**src/rtl/io_uart_if.sv**
```systemverilog
// Register bus between the memory controller's IO port and io_uart.
//   address : register index (IO_ADDR_BITS wide)
//   dataIn  : 32-bit write data, qualified by wEn
//   dataOut : 32-bit read data, combinational from address
//   wEn     : write strobe, sampled on the rising clock edge
// The master modport is the controller side, the slave modport is the peripheral.
interface io_uart_if #(
  parameter int IO_ADDR_BITS = 2
);
  logic [IO_ADDR_BITS-1:0] address;
  logic [31:0]             dataIn;
  logic [31:0]             dataOut;
  logic                    wEn;

  modport master (output address, output dataIn, output wEn, input dataOut);
  modport slave  (input address, input dataIn, input wEn, output dataOut);
endinterface

```
**src/rtl/io_uart.sv**
```systemverilog
// Memory-mapped UART: 8N1 transmitter and receiver with a programmable
// clocks-per-bit divisor and a receive interrupt.
//   clk  : system clock
//   rst  : asynchronous, active-low reset
//   bus  : register bus (slave side); reads are combinational
//          0 TXDATA  1 RXDATA  2 STATUS (W1C)  3 CTRL {rx_ie, div}
//   txd  : serial output, idles high
//   rxd  : serial input, asynchronous to clk
//   irq  : high while a received byte is pending and rx_ie is set
module io_uart #(
  parameter int IO_ADDR_BITS = 2,
  parameter int DIV_BITS     = 16,
  parameter int DEFAULT_DIV  = 434
) (
  input  logic       clk,
  input  logic       rst,
  io_uart_if.slave   bus,
  output logic       txd,
  input  logic       rxd,
  output logic       irq
);
  localparam logic [IO_ADDR_BITS-1:0] REG_TXDATA = IO_ADDR_BITS'(0);
  localparam logic [IO_ADDR_BITS-1:0] REG_RXDATA = IO_ADDR_BITS'(1);
  localparam logic [IO_ADDR_BITS-1:0] REG_STATUS = IO_ADDR_BITS'(2);
  localparam logic [IO_ADDR_BITS-1:0] REG_CTRL   = IO_ADDR_BITS'(3);
  localparam logic [DIV_BITS-1:0]     ONE        = DIV_BITS'(1);
  localparam logic [DIV_BITS-1:0]     MIN_DIV    = DIV_BITS'(2);

  typedef enum logic [1:0] {S_IDLE, S_START, S_DATA, S_STOP} state_t;

  logic [DIV_BITS-1:0] div_q;
  logic                rx_ie;
  logic                wr_tx, wr_status, wr_ctrl, clr_valid;
  logic [DIV_BITS-1:0] div_wr;
  logic                unused_bits;

  assign wr_tx     = bus.wEn && (bus.address == REG_TXDATA);
  assign wr_status = bus.wEn && (bus.address == REG_STATUS);
  assign wr_ctrl   = bus.wEn && (bus.address == REG_CTRL);
  assign clr_valid = wr_status && bus.dataIn[1];
  // A divisor below 2 would leave no room for the half-bit start sample.
  assign div_wr    = (bus.dataIn[DIV_BITS-1:0] < MIN_DIV) ? MIN_DIV : bus.dataIn[DIV_BITS-1:0];
  assign unused_bits = ^bus.dataIn[31:17];

  always_ff @(posedge clk or negedge rst) begin
    if (!rst) begin
      div_q <= DIV_BITS'(DEFAULT_DIV);
      rx_ie <= 1'b0;
    end else if (wr_ctrl) begin
      div_q <= div_wr;
      rx_ie <= bus.dataIn[16];
    end
  end

  // Transmitter
  state_t              tx_state;
  logic [DIV_BITS-1:0] tx_cnt, tx_div;
  logic [2:0]          tx_bit;
  logic [7:0]          tx_shift;
  logic                tx_tick, tx_busy;

  assign tx_tick = (tx_cnt == tx_div - ONE);
  assign tx_busy = (tx_state != S_IDLE);

  always_ff @(posedge clk or negedge rst) begin
    if (!rst) begin
      tx_state <= S_IDLE;
      tx_cnt   <= '0;
      tx_div   <= '0;
      tx_bit   <= '0;
      tx_shift <= '0;
      txd      <= 1'b1;
    end else begin
      case (tx_state)
        S_IDLE: if (wr_tx) begin
          tx_state <= S_START;
          txd      <= 1'b0;
          tx_shift <= bus.dataIn[7:0];
          tx_div   <= div_q;
          tx_cnt   <= '0;
        end
        S_START: if (tx_tick) begin
          tx_state <= S_DATA;
          tx_cnt   <= '0;
          tx_bit   <= '0;
          txd      <= tx_shift[0];
          tx_shift <= {1'b0, tx_shift[7:1]};
        end else tx_cnt <= tx_cnt + ONE;
        S_DATA: if (tx_tick) begin
          tx_cnt <= '0;
          if (tx_bit == 3'd7) begin
            tx_state <= S_STOP;
            txd      <= 1'b1;
          end else begin
            tx_bit   <= tx_bit + 3'd1;
            txd      <= tx_shift[0];
            tx_shift <= {1'b0, tx_shift[7:1]};
          end
        end else tx_cnt <= tx_cnt + ONE;
        S_STOP: if (tx_tick) begin
          tx_state <= S_IDLE;
          tx_cnt   <= '0;
        end else tx_cnt <= tx_cnt + ONE;
        default: tx_state <= S_IDLE;
      endcase
    end
  end

  // Receiver
  state_t              rx_state;
  logic [DIV_BITS-1:0] rx_cnt, rx_div;
  logic [2:0]          rx_bit;
  logic [7:0]          rx_shift, rx_byte;
  logic                rx_s1, rx_s2;
  logic                rx_valid, overrun, frame_err;
  logic                rx_tick, rx_half;

  assign rx_tick = (rx_cnt == rx_div - ONE);
  assign rx_half = (rx_cnt == (rx_div >> 1) - ONE);

  always_ff @(posedge clk or negedge rst) begin
    if (!rst) begin
      rx_s1     <= 1'b1;  // synchroniser idles high so reset cannot fake a start bit
      rx_s2     <= 1'b1;
      rx_state  <= S_IDLE;
      rx_cnt    <= '0;
      rx_div    <= '0;
      rx_bit    <= '0;
      rx_shift  <= '0;
      rx_byte   <= '0;
      rx_valid  <= 1'b0;
      overrun   <= 1'b0;
      frame_err <= 1'b0;
    end else begin
      rx_s1 <= rxd;
      rx_s2 <= rx_s1;
      // Software clears first; a hardware set later in this block wins.
      if (wr_status) begin
        if (bus.dataIn[1]) rx_valid  <= 1'b0;
        if (bus.dataIn[2]) overrun   <= 1'b0;
        if (bus.dataIn[3]) frame_err <= 1'b0;
      end
      case (rx_state)
        S_IDLE: if (!rx_s2) begin
          rx_state <= S_START;
          rx_cnt   <= '0;
          rx_div   <= div_q;
        end
        S_START: if (rx_half) begin
          rx_cnt   <= '0;
          rx_bit   <= '0;
          rx_state <= rx_s2 ? S_IDLE : S_DATA;  // high at mid-start is a glitch
        end else rx_cnt <= rx_cnt + ONE;
        S_DATA: if (rx_tick) begin
          rx_cnt   <= '0;
          rx_shift <= {rx_s2, rx_shift[7:1]};
          if (rx_bit == 3'd7) rx_state <= S_STOP;
          else rx_bit <= rx_bit + 3'd1;
        end else rx_cnt <= rx_cnt + ONE;
        S_STOP: if (rx_tick) begin
          rx_cnt   <= '0;
          rx_state <= S_IDLE;
          if (!rx_s2) frame_err <= 1'b1;
          else if (rx_valid && !clr_valid) overrun <= 1'b1;
          else begin
            rx_byte  <= rx_shift;
            rx_valid <= 1'b1;
          end
        end else rx_cnt <= rx_cnt + ONE;
        default: rx_state <= S_IDLE;
      endcase
    end
  end

  assign irq = rx_valid && rx_ie;

  always_comb begin
    bus.dataOut = '0;
    case (bus.address)
      REG_RXDATA: bus.dataOut = {23'b0, rx_valid, rx_byte};
      REG_STATUS: bus.dataOut = {28'b0, frame_err, overrun, rx_valid, tx_busy};
      REG_CTRL:   bus.dataOut = {15'b0, rx_ie, 16'(div_q)};
      default:    bus.dataOut = '0;
    endcase
  end
endmodule
```
**src/flat_wrapper.sv**
```systemverilog
// flat-port wrapper written by rule: the top's interface ports become plain ports
module io_uart_flat 
#(
  parameter int IO_ADDR_BITS = 2,
  parameter int DIV_BITS     = 16,
  parameter int DEFAULT_DIV  = 434
)
  (clk, rst, txd, rxd, irq, bus_address, bus_dataIn, bus_wEn, bus_dataOut);
  io_uart_if #(.IO_ADDR_BITS(IO_ADDR_BITS)) bus_i ();
  input  logic clk;
  input  logic rst;
  output logic txd;
  input  logic rxd;
  output logic irq;
  input wire logic [$bits(bus_i.address)-1:0] bus_address;
  input wire logic [$bits(bus_i.dataIn)-1:0] bus_dataIn;
  input wire logic [$bits(bus_i.wEn)-1:0] bus_wEn;
  output wire logic [$bits(bus_i.dataOut)-1:0] bus_dataOut;
  assign bus_i.address = bus_address;
  assign bus_i.dataIn = bus_dataIn;
  assign bus_i.wEn = bus_wEn;
  assign bus_dataOut = bus_i.dataOut;
  io_uart #(.IO_ADDR_BITS(IO_ADDR_BITS), .DIV_BITS(DIV_BITS), .DEFAULT_DIV(DEFAULT_DIV)) u_core (.clk(clk), .rst(rst), .bus(bus_i), .txd(txd), .rxd(rxd), .irq(irq));
endmodule
```
**config.mk**
```make
export PLATFORM = ihp-sg13g2
export DESIGN_NAME = io_uart_flat
export DESIGN_NICKNAME = d
export VERILOG_FILES = /design/src/rtl/io_uart_if.sv /design/src/rtl/io_uart.sv /design/src/flat_wrapper.sv
export SDC_FILE = /design/constraint.sdc
export NUM_CORES = 1
export LEC_CHECK = 0
export BUFFER_PORTS_ARGS = -buffer_cell sg13g2_buf_2
export CORE_MARGIN = 24
export CORE_UTILIZATION = 35
export CTS_CLUSTER_DIAMETER = 60
export CTS_CLUSTER_SIZE = 8
export DETAILED_ROUTE_END_ITERATION = 6
export GPL_ROUTABILITY_DRIVEN = 0
export SLEW_MARGIN = 20
export SYNTH_ARGS = -nofsm -noshare
export SYNTH_HDL_FRONTEND = slang
export SYNTH_SLANG_ARGS = --single-unit
```
**constraint.sdc**
```tcl
create_clock -name clk -period 2.7 [get_ports clk]
set_clock_uncertainty 0.15 [all_clocks]
set_input_delay 0.135 -clock clk [delete_from_list [all_inputs] [get_ports clk]]
set_output_delay 0.135 -clock clk [all_outputs]
set_load 0.01 [all_outputs]
```
**ihp-sg13g2_excerpts/config.mk**
```make
# Excerpt of ihp-sg13g2/config.mk
# A value set with ?= is a default, which the design's own settings replace.
export DONT_USE_CELLS += \
sg13g2_lgcp_1 \
sg13g2_sighold \
sg13g2_slgcp_1 \
sg13g2_dfrbp_2
export CORE_MARGIN ?= 17.5
export PLACE_DENSITY ?= 0.65
export MIN_ROUTING_LAYER    ?= Metal2
export MAX_ROUTING_LAYER    ?= Metal5
```
**ihp-sg13g2_excerpts/tech.lef**
```lef
# Excerpt of ihp-sg13g2/lef/sg13g2_tech.lef
LAYER Metal1
  TYPE ROUTING ;
  DIRECTION HORIZONTAL ;
  PITCH 0.42 ;
  WIDTH 0.16 ;
END Metal1
LAYER Metal2
  TYPE ROUTING ;
  DIRECTION VERTICAL ;
  PITCH 0.48 ;
  WIDTH 0.20 ;
END Metal2
LAYER Metal3
  TYPE ROUTING ;
  DIRECTION HORIZONTAL ;
  PITCH 0.42 ;
  WIDTH 0.20 ;
END Metal3
LAYER Metal4
  TYPE ROUTING ;
  DIRECTION VERTICAL ;
  PITCH 0.48 ;
  WIDTH 0.20 ;
END Metal4
LAYER Metal5
  TYPE ROUTING ;
  DIRECTION HORIZONTAL ;
  PITCH 0.42 ;
  WIDTH 0.20 ;
END Metal5
# Excerpt of ihp-sg13g2/lef/sg13g2_stdcell.lef
SITE CoreSite
  CLASS CORE ;
  SIZE 0.48 BY 3.78 ;
END CoreSite
```
**ihp-sg13g2_excerpts/setRC.tcl**
```tcl
# Excerpt of ihp-sg13g2/setRC.tcl
# Resistance in kohm and capacitance in pF, per um of wire. Final timing uses extracted values instead.
set_layer_rc -layer Metal2 -resistance 2.53519E-03 -capacitance 1.69121E-04
set_layer_rc -layer Metal3 -resistance 1.54329E-03 -capacitance 1.82832E-04
set_layer_rc -layer Metal4 -resistance 6.31424E-04 -capacitance 1.66454E-04
set_layer_rc -layer Metal5 -resistance 6.84051E-04 -capacitance 8.57431E-05
set_wire_rc -signal -resistance 2.07259E-03 -capacitance 1.73072E-04
set_wire_rc -clock -resistance 2.48603E-03 -capacitance 1.44812E-04
```
**ihp-sg13g2_excerpts/cells.lib**
```liberty
/* An excerpt, not the whole library; the values are those that the flow read. It holds, for a
   selection of cell families, the type with the most total area after synthesis (run 1). It also
   covers part of the worst setup path after layout (run 1). Delay tables are given for some arcs of
   that path, cut to the rows and columns near its slews and loads. Where several tables fit an
   arc's edges, the slowest sets its delay; tables that set no delay on this path are left out.
   Other cells, attributes and tables are omitted. */
/* ihp-sg13g2/lib/sg13g2_stdcell_typ_1p20V_25C.lib */
library (sg13g2_stdcell_typ_1p20V_25C) {
  delay_model : table_lookup;
  capacitive_load_unit (1,pf);
  leakage_power_unit : "1pW";
  time_unit : "1ns";
  voltage_unit : "1V";
  nom_temperature : 25;
  nom_voltage : 1.2;
  operating_conditions (sg13g2_stdcell_typ_1p20V_25C) {
    process : 1;
    temperature : 25;
    voltage : 1.2;
  }
  lu_table_template (TIMING_DELAY_7x7ds1) {
    variable_1 : input_net_transition;
    variable_2 : total_output_net_capacitance;
  }
  cell (sg13g2_a221oi_1) {
    area : 14.5152;
    pin (Y) {
      direction : "output";
      function : "!((A1*A2)+(B1*B2)+C1)";
      timing () {
        related_pin : "A2";
        timing_sense : negative_unate;
        timing_type : combinational;
        when : "(A1 * B1 * !B2 * !C1)";
        cell_rise (TIMING_DELAY_7x7ds1) {
          index_1 ("0.0186, 0.0966");
          index_2 ("0.001, 0.0234, 0.039");
          values ( \
            "0.118621, 0.318279, 0.455509", \
            "0.148888, 0.349803, 0.48724" \
          );
        }
      }
    }
    pin (A1) {
      direction : "input";
      capacitance : 0.00296655;
    }
    pin (A2) {
      direction : "input";
      capacitance : 0.00300247;
    }
    pin (B1) {
      direction : "input";
      capacitance : 0.00292453;
    }
    pin (B2) {
      direction : "input";
      capacitance : 0.00302059;
    }
    pin (C1) {
      direction : "input";
      capacitance : 0.0028559;
    }
  }
  cell (sg13g2_and4_1) {
    area : 14.5152;
    pin (X) {
      direction : "output";
      function : "(A*B*C*D)";
      timing () {
        related_pin : "A";
        timing_sense : positive_unate;
        timing_type : combinational;
        cell_rise (TIMING_DELAY_7x7ds1) {
          index_1 ("0.3294, 0.6408");
          index_2 ("0.001, 0.0234");
          values ( \
            "0.205512, 0.291996", \
            "0.258575, 0.351427" \
          );
        }
      }
    }
    pin (A) {
      direction : "input";
      capacitance : 0.00236977;
    }
    pin (B) {
      direction : "input";
      capacitance : 0.00249579;
    }
    pin (C) {
      direction : "input";
      capacitance : 0.00249119;
    }
    pin (D) {
      direction : "input";
      capacitance : 0.00249915;
    }
  }
  cell (sg13g2_buf_1) {
    area : 7.2576;
    pin (X) {
      direction : "output";
      function : "A";
      timing () {
        related_pin : "A";
        timing_sense : positive_unate;
        timing_type : combinational;
        cell_fall (TIMING_DELAY_7x7ds1) {
          index_1 ("0.0966, 0.174");
          index_2 ("0.001, 0.0234");
          values ( \
            "0.0854813, 0.142136", \
            "0.105421, 0.163464" \
          );
        }
      }
    }
    pin (A) {
      direction : "input";
      capacitance : 0.00226339;
    }
  }
  cell (sg13g2_dfrbpq_1) {
    area : 48.9888;
    cell_leakage_power : 510.516;
    pin (Q) {
      direction : "output";
      function : "IQ";
      timing () {
        related_pin : "CLK";
        timing_sense : non_unate;
        timing_type : rising_edge;
        cell_fall (TIMING_DELAY_7x7ds1) {
          index_1 ("0.0186, 0.0966, 0.174");
          index_2 ("0.0234, 0.039");
          values ( \
            "0.209118, 0.243731", \
            "0.246853, 0.281603", \
            "0.272107, 0.306819" \
          );
        }
      }
    }
    pin (CLK) {
      direction : "input";
      capacitance : 0.00276968;
    }
    pin (D) {
      direction : "input";
      capacitance : 0.00141962;
    }
    pin (RESET_B) {
      direction : "input";
      capacitance : 0.00508666;
    }
    ff (IQ,IQN) {
      clear : "RESET_B'";
      clocked_on : "CLK";
      next_state : "D";
    }
  }
  cell (sg13g2_mux2_1) {
    area : 18.144;
    cell_leakage_power : 246.339;
    pin (X) {
      direction : "output";
      function : "(!S*A0)+(S*A1)";
      timing () {
        related_pin : "S";
        timing_sense : negative_unate;
        timing_type : combinational;
        when : "(A0 * !A1)";
        cell_rise (TIMING_DELAY_7x7ds1) {
          index_1 ("0.0186, 0.0966");
          index_2 ("0.001, 0.0234, 0.039");
          values ( \
            "0.115562, 0.184804, 0.228487", \
            "0.148863, 0.218209, 0.261906" \
          );
        }
      }
    }
    pin (A0) {
      direction : "input";
      capacitance : 0.00278055;
    }
    pin (A1) {
      direction : "input";
      capacitance : 0.00288461;
    }
    pin (S) {
      direction : "input";
      capacitance : 0.00505031;
    }
  }
  cell (sg13g2_nand2_1) {
    area : 7.2576;
    cell_leakage_power : 81.2456;
    pin (Y) {
      direction : "output";
      function : "!(A*B)";
    }
    pin (A) {
      direction : "input";
      capacitance : 0.00288593;
    }
    pin (B) {
      direction : "input";
      capacitance : 0.00297812;
    }
  }
  cell (sg13g2_nor2_2) {
    area : 10.8864;
    pin (Y) {
      direction : "output";
      function : "!(A+B)";
      timing () {
        related_pin : "A";
        timing_sense : negative_unate;
        timing_type : combinational;
        cell_fall (TIMING_DELAY_7x7ds1) {
          index_1 ("0.0186, 0.0966, 0.174");
          index_2 ("0.001, 0.0234, 0.039");
          values ( \
            "0.0236448, 0.0508169, 0.0683908", \
            "0.0488899, 0.091966, 0.11369", \
            "0.0630889, 0.119788, 0.147083" \
          );
        }
      }
    }
    pin (A) {
      direction : "input";
      capacitance : 0.00580332;
    }
    pin (B) {
      direction : "input";
      capacitance : 0.00560432;
    }
  }
  cell (sg13g2_or4_1) {
    area : 14.5152;
    pin (X) {
      direction : "output";
      function : "(A+B+C+D)";
      timing () {
        related_pin : "D";
        timing_sense : positive_unate;
        timing_type : combinational;
        cell_fall (TIMING_DELAY_7x7ds1) {
          index_1 ("0.0966, 0.174, 0.3294");
          index_2 ("0.039, 0.0648");
          values ( \
            "0.295168, 0.357419", \
            "0.319844, 0.382225", \
            "0.359922, 0.422907" \
          );
        }
      }
    }
    pin (A) {
      direction : "input";
      capacitance : 0.00258785;
    }
    pin (B) {
      direction : "input";
      capacitance : 0.00249715;
    }
    pin (C) {
      direction : "input";
      capacitance : 0.00246439;
    }
    pin (D) {
      direction : "input";
      capacitance : 0.00238229;
    }
  }
  cell (sg13g2_xnor2_1) {
    area : 14.5152;
    cell_leakage_power : 194.767;
    pin (Y) {
      direction : "output";
      function : "!(A^B)";
    }
    pin (A) {
      direction : "input";
      capacitance : 0.00562179;
    }
    pin (B) {
      direction : "input";
      capacitance : 0.00508831;
    }
  }
}
```
The excerpt's cells in the synthesized netlist (run 1):

Cells by type
* dfrbpq_1: count 121, total area 5927.6 µm²
* mux2_1: count 71, total area 1288.2 µm²
* xnor2_1: count 42, total area 609.6 µm²
* nand2_1: count 63, total area 457.2 µm²
* buf_1: count 52, total area 377.4 µm²
* a221oi_1: count 12, total area 174.2 µm²
* nor2_2: count 10, total area 108.9 µm²
* and4_1: count 7, total area 101.6 µm²
* or4_1: count 4, total area 58.1 µm²
* types not in the excerpt (26): count 408, total area 3991.2 µm²
* total: count 790, total area 13094.1 µm²

Worst setup path after layout (run 1), arc by arc:

With extracted wires. A load is pins plus wire; the timer also models wire resistance, so a delay can differ from the table's value at that load.

* kind: register to register
* clock arrival at the launching flip-flop: 0.3609 ns

Arc by arc
* dfrbpq_1: arc CLK -> Q, edge in and out rise -> fall, input wire delay 0.0000 ns, input slew 0.0223 ns, fanout 5, load capacitance 0.0326 pF, cell delay 0.2309 ns
* or4_1: arc D -> X, edge in and out fall -> fall, input wire delay 0.0004 ns, input slew 0.1053 ns, fanout 7, load capacitance 0.0406 pF, cell delay 0.3014 ns
* buf_1: arc A -> X, edge in and out fall -> fall, input wire delay 0.0006 ns, input slew 0.1519 ns, fanout 3, load capacitance 0.0167 pF, cell delay 0.1401 ns
* mux2_1: arc S -> X, edge in and out fall -> rise, input wire delay 0.0001 ns, input slew 0.0623 ns, fanout 1, load capacitance 0.0073 pF, cell delay 0.1536 ns
* a22oi_1: arc B1 -> Y, edge in and out rise -> fall, input wire delay 0.0001 ns, input slew 0.0486 ns, fanout 1, load capacitance 0.0052 pF, cell delay 0.0674 ns
* a221oi_1: arc A2 -> Y, edge in and out fall -> rise, input wire delay 0.0000 ns, input slew 0.0768 ns, fanout 4, load capacitance 0.0278 pF, cell delay 0.3802 ns
* and4_1: arc A -> X, edge in and out rise -> rise, input wire delay 0.0007 ns, input slew 0.3984 ns, fanout 1, load capacitance 0.0048 pF, cell delay 0.2322 ns
* a221oi_1: arc B2 -> Y, edge in and out rise -> fall, input wire delay 0.0000 ns, input slew 0.0545 ns, fanout 1, load capacitance 0.0062 pF, cell delay 0.0863 ns
* a21oi_2: arc B1 -> Y, edge in and out fall -> rise, input wire delay 0.0000 ns, input slew 0.0990 ns, fanout 8, load capacitance 0.0455 pF, cell delay 0.2085 ns
* buf_2: arc A -> X, edge in and out rise -> rise, input wire delay 0.0017 ns, input slew 0.2207 ns, fanout 8, load capacitance 0.0619 pF, cell delay 0.2225 ns
* nor2_2: arc A -> Y, edge in and out rise -> fall, input wire delay 0.0016 ns, input slew 0.1337 ns, fanout 1, load capacitance 0.0017 pF, cell delay 0.0573 ns

* data arrival time: 2.4465 ns
* data required time: 2.7949 ns
* path slack: 0.3484 ns

==> impl_results.md, run 1 <==
- Status: complete, but fails checks
- Violated checks: fanout limit
- R2r endpoint: u_core.rx_cnt[13]
- Top Family by Delay on Critical Path: compound AO/OA/AOI/OAI gates
- Die W: 241 um
- Pre-Repair DR Iteration Count: 4
- Launch point of the worst reg-to-reg path: u_core.rx_div[4]
- Final instance area: 15200 um2
- CP Data Required Time: 2.79 ns
- DP Area: 13300 um2
- Hold endpoint: u_core.tx_cnt[3]
- Synthesized flop and latch total: 121
- Detail Route Antenna Nets: 0
- Row cnt: 50
- Buf/Inv on CP: 2
- Compound-Gate Fraction of Synth Area: 7.94%
- Largest net degree at the start of global routing: 17
- Mapped cell area: 13100 um2
- Worst Path Arrival: 2.45 ns
- Initial antenna violation count: 0
- Leakage dissipation: 1430 nW
- Vias in the first global route: 5692
- Tmin final: 2.35 ns
- Sequential fraction of the synthesis area: 45.3%
- DR vias: 5678
- GRT Overall Usage: 5.67%
- Area Overhead vs Synth: 16.2%
- Post-CTS Setup Inserts: 0
- Power per cell area: 438 nW/um2
- Initial Util: 35.9%
- Worst hold slack: 0.0417 ns
- Worst slew margin: 84.1%
- Multi-input combinational cell area: 6270 um2
- Commonest non-fill, non-tap cell in the layout: dfrbpq_1
- Max Cap Viol: 0
- Sequential cell area: 5930 um2
- Part of the cycle the worst path needs: 87.1%
- Hold Crit Start: bus_wEn
- CP max stage cell: a221oi_1
- Top Metal Used: Metal4
- CTS tree: built
- Metal3 wire len: 10400 um
- Commonest non-fill, non-tap cells in the layout: 121 x dfrbpq_1, 71 x mux2_1, 63 x nand2_1
- RSZ-0062 raised after global routing: false
- CP most frequent cell: a221oi_1
- Tapcells inserted: 0
- Final #Nets: 936
- Diodes inserted: 0
- Drt total wl: 24800 um
- Worst slew pin tran: 0.398 ns
- HP Class: input port to register
- Post-detail-place hpwl: 18800 um
- Fillers: 2199
- Pins over their fanout limit: 1
- Clock buffer depth: 3
- Synth Warn #: 1
- # IOs: 72
- Library cells used by synthesis: 35
- Clock-pin slew on the worst setup and hold paths: 0.02 ns
- Grt ovf: 0
- Simple-Gate Fraction of Synth Area: 22.7%
- Post-CTS Resized: 0
- Insertion delay to the later sink of the worst-skew pair: 0.37 ns
- XOR/XNOR share of the synthesized area: 7.43%
- CP max stage delay: 0.38 ns
- Die Y: 241 um
- CTS Sinks: 121
- Hold depth: 4
- WS Path Type: register to register
- CTS root buf: buf_8
- CTS hold repair buffers: 24
- R2R cell count: 10
- CTS buffer count: 49
- Worst path cell trace: or4_1 > buf_1 > mux2_1 > a22oi_1 > a221oi_1 > and4_1 > a221oi_1 > a21oi_2 > buf_2 > nor2_2
- Drt wl/cell: 27.5 um
- DRT Metal2 WL: 13600 um
- Setup Viol. Count Final: 0
- Peak supply drop: 5130 uV
- Metal4 WL: 874 um
- Layout Cells excl Fill: 903
- Die area: 58300 um2
- Cells after DPL: 823
- First-pass GRT wire length: 38300 um
- CORE AREA: 36500 um2
- # H-tree levels: 5
- Fmax: 425 MHz
- Vias per inst: 6.29
- Avg Inst Size Synth: 16.6 um2
- Slew Limit Fails: 0
- Buffers on Ports: 41
- Initial drt markers: 270
- DRC: 0
- Fin. Hold Viols: 0
- Largest family of logic cells by synthesized area: simple AND/OR/NAND/NOR gates
- CP startpoint kind: register
- Setup tns final: 0 ns
- Critical Path End Type: register
- Post-synthesis cell count: 790
- Layout cell share with drive strength beyond 1: 12.6%
- Top FF cell, synth: dfrbpq_1
- R2r setup slk: 0.35 ns
- Crit path max fanout: 8
- Post-synthesis mux area share: 9.84%
-- power breakdown --
part,switching (W),internal [W]
Clock,0.000702,0.00176
Combinational,0.000611,0.000563
Sequential,0.000244,0.00278
Total,0.00156,0.00510
-- cells in the mapped netlist, types with 14 or more instances --
library cell  instances  share of area [%]
and2_1               23                1.6
mux2_1               71                9.8
nor3_1               22                1.5
nor2b_1              20                1.4
nand3_1              23                1.6
nand4_1              14                1.2
a21oi_1              23                1.6
nor2_1               43                2.4
o21ai_1              48                3.3
inv_1                40                1.7
buf_2                16                1.1
dfrbpq_1            121                 45
buf_1                52                2.9
xor2_1               25                2.8
nand2b_1             30                2.1
xnor2_1              42                4.7
nand2_1              63                3.5
-- tightest hold or removal path: stages --
cell,delay [ns]
buf_2,0.07
nand2b_1,0.06
o21ai_1,0.14
o21ai_1,0.10
-- cells by family after synthesis --
| logic type | Yosys count |
|---|---|
| AOI/OAI and AO/OA | 102 |
| xor gates and xnor gates | 67 |
| buffers and inverters | 115 |
| DFF | 121 |
| muxes | 71 |
| other | 1 |
| and+or+nand+nor | 313 |
-- sequential cells by signal, indices dropped and copies added, names as in the netlist --
name,flops
u_core.tx_div,16
u_core.txd,1
u_core.overrun,1
u_core.rx_valid,1
u_core.rx_s1,1
u_core.tx_shift,8
u_core.tx_bit,3
u_core.rx_cnt,16
u_core.tx_state,2
u_core.rx_ie,1
u_core.rx_shift,8
u_core.rx_state,2
u_core.rx_bit,3
u_core.tx_cnt,16
u_core.div_q,16
u_core.rx_s2,1
u_core.frame_err,1
u_core.rx_byte,8
u_core.rx_div,16
-- final cells by class --
| type | count | share of cell area, % |
|---|---|---|
| clock buffer | 49 | 9.89 |
| clock inverter | 7 | 0.250 |
| inverter | 40 | 1.43 |
| multi-input combinational | 553 | 41.2 |
| sequential | 121 | 39.0 |
| tie | 15 | 0.715 |
| timing repair buffer | 118 | 7.56 |
-- worst max path at each step --
stage / cells after the start / start / slack [ns] / end
after detailed placement: 10 / u_core.rx_div[4] / 0.37 / u_core.rx_cnt[14]
final: 10 / u_core.rx_div[4] / 0.35 / u_core.rx_cnt[13]
after floorplan: 12 / u_core.tx_div[0] / 0.80 / u_core.tx_shift[1]
after global routing: 10 / u_core.rx_div[4] / 0.20 / u_core.rx_cnt[13]
after global placement: 10 / u_core.rx_div[4] / 0.42 / u_core.rx_cnt[12]
after CTS: 10 / u_core.rx_div[4] / 0.37 / u_core.rx_cnt[10]
-- per-stage QoR --
step                power, W  utilization, %  worst slack (ns)
finish               0.00666            41.7             0.348
global route         0.00694            41.7             0.197
CTS                  0.00667            41.7             0.366
detailed placement   0.00417            36.4             0.372
global placement     0.00415            36.4             0.424
floorplan            0.00396               -             0.801
-- layer usage --
| layer | vias to the layer above | track usage, % |
|---|---|---|
| Metal1 | 2983 | - |
| Metal2 | 2580 | 14.7 |
| Metal3 | 115 | 8.51 |
| Metal4 | 0 | 0.119 |
| Metal5 | - | 0 |
No activity file was read; power rests on OpenSTA's default activity.
==> run 2, diff against run 1 <==
--- a/config.mk
+++ b/config.mk
@@ -6,12 +6,14 @@
 export NUM_CORES = 1
 export LEC_CHECK = 0
 export BUFFER_PORTS_ARGS = -buffer_cell sg13g2_buf_2
+export CORE_ASPECT_RATIO = 2
 export CORE_MARGIN = 24
 export CORE_UTILIZATION = 35
 export CTS_CLUSTER_DIAMETER = 60
 export CTS_CLUSTER_SIZE = 8
 export DETAILED_ROUTE_END_ITERATION = 6
 export GPL_ROUTABILITY_DRIVEN = 0
+export REMOVE_ABC_BUFFERS = 1
 export SLEW_MARGIN = 20
 export SYNTH_ARGS = -nofsm -noshare
 export SYNTH_HDL_FRONTEND = slang
==> impl_results.md, run 2 (synthesis gave the netlist of run 1 again) <==
- Status: complete, but fails checks
- Violated checks: fanout limit
- Drt wl/cell: 29.4 um
- GRT Overall Usage: 6.13%
- Post-CTS Resized: 0
- Vias per inst: 6.43
- Setup tns final: 0 ns
- Power per cell area: 440 nW/um2
- Pins over their fanout limit: 1
- Die area: 59400 um2
- Tapcells inserted: 0
- Worst Path Arrival: 2.40 ns
- Grt ovf: 0
- Row cnt: 71
- Area Overhead vs Synth: 15.9%
- Sequential share of power: 45.5%
- Peak supply drop: 3740 uV
- R2r endpoint: u_core.rx_cnt[10]
- CTS tree: built
- Die W: 185 um
- Metal4 WL: 1770 um
- Tmin final: 2.30 ns
- DRT Metal2 WL: 16000 um
- Launch point of the worst reg-to-reg path: u_core.rx_div[3]
- Metal3 wire len: 8640 um
- Pre-Repair DR Iteration Count: 4
- Fillers: 2250
- Top Metal Used: Metal5
- CTS root buf: buf_8
- Pint: 0.00511 W
- # H-tree levels: 5
- Post-CTS Setup Inserts: 0
- Clock buffer depth: 3
- Fmax: 436 MHz
- CTS hold repair buffers: 21
- Worst slew margin: 82.8%
- DRC: 0
- Drt total wl: 26400 um
- Net Sw Frac: 23.4%
- Layout Cells excl Fill: 899
- Clock share of power: 36.7%
- Layout cell share with drive strength beyond 1: 12.9%
- Vias in the first global route: 5644
- HP Class: input port to register
- Commonest non-fill, non-tap cells in the layout: 121 x dfrbpq_1, 71 x mux2_1, 63 x nand2_1
- DR vias: 5780
- Leakage dissipation: 1430 nW
- # IOs: 72
- Detail Route Antenna Nets: 0
- Commonest non-fill, non-tap cell in the layout: dfrbpq_1
- Worst hold slack: 0.0371 ns
- RSZ-0062 raised after global routing: false
- Logic pwr share: 17.8%
- Initial antenna violation count: 0
- Insertion delay to the later sink of the worst-skew pair: 0.37 ns
- Buffers on Ports: 41
- Cells after DPL: 822
- Slew Limit Fails: 0
- Largest net degree at the start of global routing: 17
- Initial Util: 35.8%
- CP Data Required Time: 2.80 ns
- Critical Path End Type: register
- Setup Viol. Count Final: 0
- Fin. Hold Viols: 0
- Initial drt markers: 386
- Hold Crit Start: bus_wEn
- Clock-pin slew on the worst setup and hold paths: 0.02 ns
- Final #Nets: 932
- Crit path max fanout: 8
- First-pass GRT wire length: 40100 um
- CTS Sinks: 121
- Die Y: 322 um
- CTS buffer count: 49
- WS Path Type: register to register
- R2R cell count: 10
- Diodes inserted: 0
- R2r setup slk: 0.40 ns
- Post-detail-place hpwl: 20900 um
- Hold depth: 5
- Hold endpoint: u_core.overrun
- CORE AREA: 36600 um2
- Worst slew pin tran: 0.430 ns
- CP startpoint kind: register
- Part of the cycle the worst path needs: 85.0%
- Max Cap Viol: 0
- Net Switching: 0.00156 W
run 2: metrics by stage:
stage	setup WS (ns)	cell area, um2	utilization (%)	total power (W)
floorplan	0.531	12500	-	0.00382
global placement	0.422	13300	36.3	0.00418
detailed placement	0.400	13300	36.3	0.00421
CTS	0.399	15200	41.5	0.00670
global route	0.257	15200	41.5	0.00694
finish	0.405	15200	41.5	0.00668
run 2: metal layers:
metal	vias to the layer above	global-route usage (%)
Metal2	2626	18.1
Metal3	171	7.09
Metal4	2	0.654
Metal5	-	0
Metal1	2981	-
run 2: worst max path at each step:
stage                           startpoint  depth (start not counted)            endpoint
after CTS                 u_core.rx_div[3]                         10   u_core.rx_cnt[10]
after global placement    u_core.rx_div[3]                         10   u_core.rx_cnt[14]
after detailed placement  u_core.rx_div[3]                         10   u_core.rx_cnt[11]
after global routing      u_core.rx_div[3]                         10   u_core.rx_cnt[11]
final                     u_core.rx_div[3]                         10   u_core.rx_cnt[10]
after floorplan           u_core.tx_div[1]                          8  u_core.tx_shift[1]
run 2: area by class of cell:
class	instances	area (um2)	area share, %
Clock buffer	49	1500	9.91
Clock inverter	7	38.1	0.251
Inverter	40	218	1.43
Multi-Input combinational cell	553	6270	41.3
Sequential cell	121	5930	39.1
Tie cell	15	109	0.717
Timing Repair Buffer	114	1110	7.33
run 2: power by group through the flow:
stage	clock (W)	combinational, W	sequential, W
global route	0.00257	0.00130	0.00307
global placement	0	0.00113	0.00305
CTS	0.00248	0.00118	0.00304
detailed placement	0	0.00115	0.00306
floorplan	0	0.000816	0.00300
finish	0.00245	0.00119	0.00304
run 2: worst max-delay path, cell delays in order (launching register included):
cell	delay, ns
dfrbpq_1	0.24
or4_1	0.35
buf_1	0.13
nor4_2	0.16
nor2b_1	0.13
a22oi_1	0.11
nor3_1	0.23
nand4_1	0.22
a21oi_2	0.27
buf_8	0.16
nor2_2	0.04
==> run 3, diff against run 2 <==
--- a/config.mk
+++ b/config.mk
@@ -8,11 +8,12 @@
 export BUFFER_PORTS_ARGS = -buffer_cell sg13g2_buf_2
 export CORE_ASPECT_RATIO = 2
 export CORE_MARGIN = 24
-export CORE_UTILIZATION = 35
+export CORE_UTILIZATION = 51
 export CTS_CLUSTER_DIAMETER = 60
 export CTS_CLUSTER_SIZE = 8
 export DETAILED_ROUTE_END_ITERATION = 6
 export GPL_ROUTABILITY_DRIVEN = 0
+export PLACE_DENSITY = 0.72
 export REMOVE_ABC_BUFFERS = 1
 export SLEW_MARGIN = 20
 export SYNTH_ARGS = -nofsm -noshare
==> impl_results.md, run 3 (synthesis gave the netlist of run 1 again) <==
- Cells after DPL: 819
- WS Path Type: register to register
- Setup tns final: 0 ns
- Setup Viol. Count Final: 0
- Buffers on Ports: 41
- Launch point of the worst reg-to-reg path: u_core.rx_div[3]
- Post-CTS Resized: 0
- Clock buffer depth: 3
- Clock-pin slew on the worst setup and hold paths: 0.02 ns
- Pre-Repair DR Iteration Count: 5
- Layout Cells excl Fill: 897
- Vias in the first global route: 5857
- Initial Util: 51.8%
- HP Class: input port to register
- DR vias: 6057
- Largest net degree at the start of global routing: 17
- CP max stage delay: 0.29 ns
- Grt ovf: 0
- CP most frequent cell: buf_1
- Pins over their fanout limit: 1
- Status: complete, but fails checks
- Commonest non-fill, non-tap cell in the layout: dfrbpq_1
- CORE AREA: 25300 um2
- DRT Metal2 WL: 14900 um
- Initial drt markers: 540
- Tapcells inserted: 0
- DRC: 0
- Commonest non-fill, non-tap cells in the layout: 121 x dfrbpq_1, 71 x mux2_1, 63 x nand2_1
- CP endpoint: u_core.rx_cnt[11]
- Max Cap Viol: 0
- Metal4 WL: 2290 um
- Worst path cell trace: or4_1 > buf_1 > nor4_2 > nor2b_1 > a22oi_1 > nor3_1 > nand4_1 > a21oi_2 > buf_1 > nor2_2
- # IOs: 72
- Final instance area: 15200 um2
- Post-detail-place hpwl: 20300 um
- CTS Sinks: 121
- Slew Limit Fails: 0
- Worst slew margin: 83.9%
- Worst slew pin tran: 0.405 ns
- Vias per inst: 6.75
- Leakage dissipation: 743 nW
- Row cnt: 59
- R2r endpoint: u_core.rx_cnt[11]
- Buf/Inv on CP: 2
- CTS tree: built
- Detail Route Antenna Nets: 0
- Critical Path End Type: register
- Final #Nets: 930
- CTS hold repair buffers: 22
- CP max stage cell: or4_1
- GRT Overall Usage: 8.14%
- Fin. Hold Viols: 0
- Initial antenna violation count: 0
- CP startpoint kind: register
- RSZ-0062 raised after global routing: false
- Die Y: 275 um
- Worst Path Arrival: 2.55 ns
- CP Data Required Time: 2.79 ns
- Die W: 161 um
- Layout cell share with drive strength beyond 1: 12.7%
- Metal3 wire len: 8900 um
- # H-tree levels: 5
- R2R cell count: 10
- Drt wl/cell: 29.1 um
- Top Family by Delay on Critical Path: simple AND/OR/NAND/NOR gates
- Total power: 0.00667 W
- CTS root buf: buf_8
- Diodes inserted: 0
- Violated checks: fanout limit
- Crit path max fanout: 7
- Area Overhead vs Synth: 15.7%
- Die area: 44300 um2
- Fmax: 407 MHz
- Power per cell area: 440 nW/um2
- Launch point of the worst path: u_core.rx_div[3]
- CTS buffer count: 49
- Drt total wl: 26100 um
- Fillers: 1268
- Finished Core Util: 60.0%
- CP Depth: 10
- Tmin final: 2.46 ns
- Part of the cycle the worst path needs: 91.1%
- R2r setup slk: 0.24 ns
- Insertion delay to the later sink of the worst-skew pair: 0.37 ns
- Post-CTS Setup Inserts: 0
- First-pass GRT wire length: 41100 um
- Peak supply drop: 6570 uV
- DP Area: 13300 um2
-- run 3: layout make-up --
type                    instances  area (um2)  share of cell area (%)
inverters                      40         218                    1.44
clock inverters                 7        38.1                   0.251
repair buffers                112        1090                    7.18
tie cells                      15         109                   0.718
flip-flops and latches        121        5930                    39.1
clock buffers                  49        1500                    9.93
multi-input cells             553        6270                    41.4
-- run 3: per-layer routing --
metal,vias to the layer above,global-route usage (%),share of wire [%]
Metal3,299,9.77,34
Metal4,5,1.15,8.8
Metal2,2772,23.3,57
Metal1,2981,-,-
Metal5,-,0,0.10
-- run 3: report_power, final --
part           switching (W)  internal, W
combinational       0.000607     0.000554
sequential          0.000273      0.00278
clock               0.000699      0.00176
total                0.00158      0.00510
-- run 3: worst min-delay path by stage --
stage / start / endpoint / slack (ns) / cells past startpoint
6_report: bus_wEn / u_core.overrun / 0.03 / 5
5_1_grt: bus_wEn / u_core.overrun / 0.02 / 5
4_1_cts: bus_wEn / u_core.overrun / 0.0008 / 5
3_5_place_dp: u_core.rx_s1 / u_core.rx_s2 / 0.03 / 0
3_3_place_gp: u_core.rx_s1 / u_core.rx_s2 / 0.04 / 0
2_1_floorplan: u_core.rx_s1 / u_core.rx_s2 / 0.03 / 0
-- run 3: tightest hold or removal path: stages --
cell and delay (ns):
buf_2 0.07, nor2b_1 0.09, nand2_1 0.09, o21ai_1 0.07, o21ai_1 0.04
-- run 3: metrics by stage --
stage	hold slack (ns)	worst slack, ns
final	0.0317	0.241
after floorplan	0.0336	0.531
after detailed placement	0.0342	0.307
after CTS	0.000787	0.260
after global placement	0.0380	0.359
after global routing	0.0169	0.0569
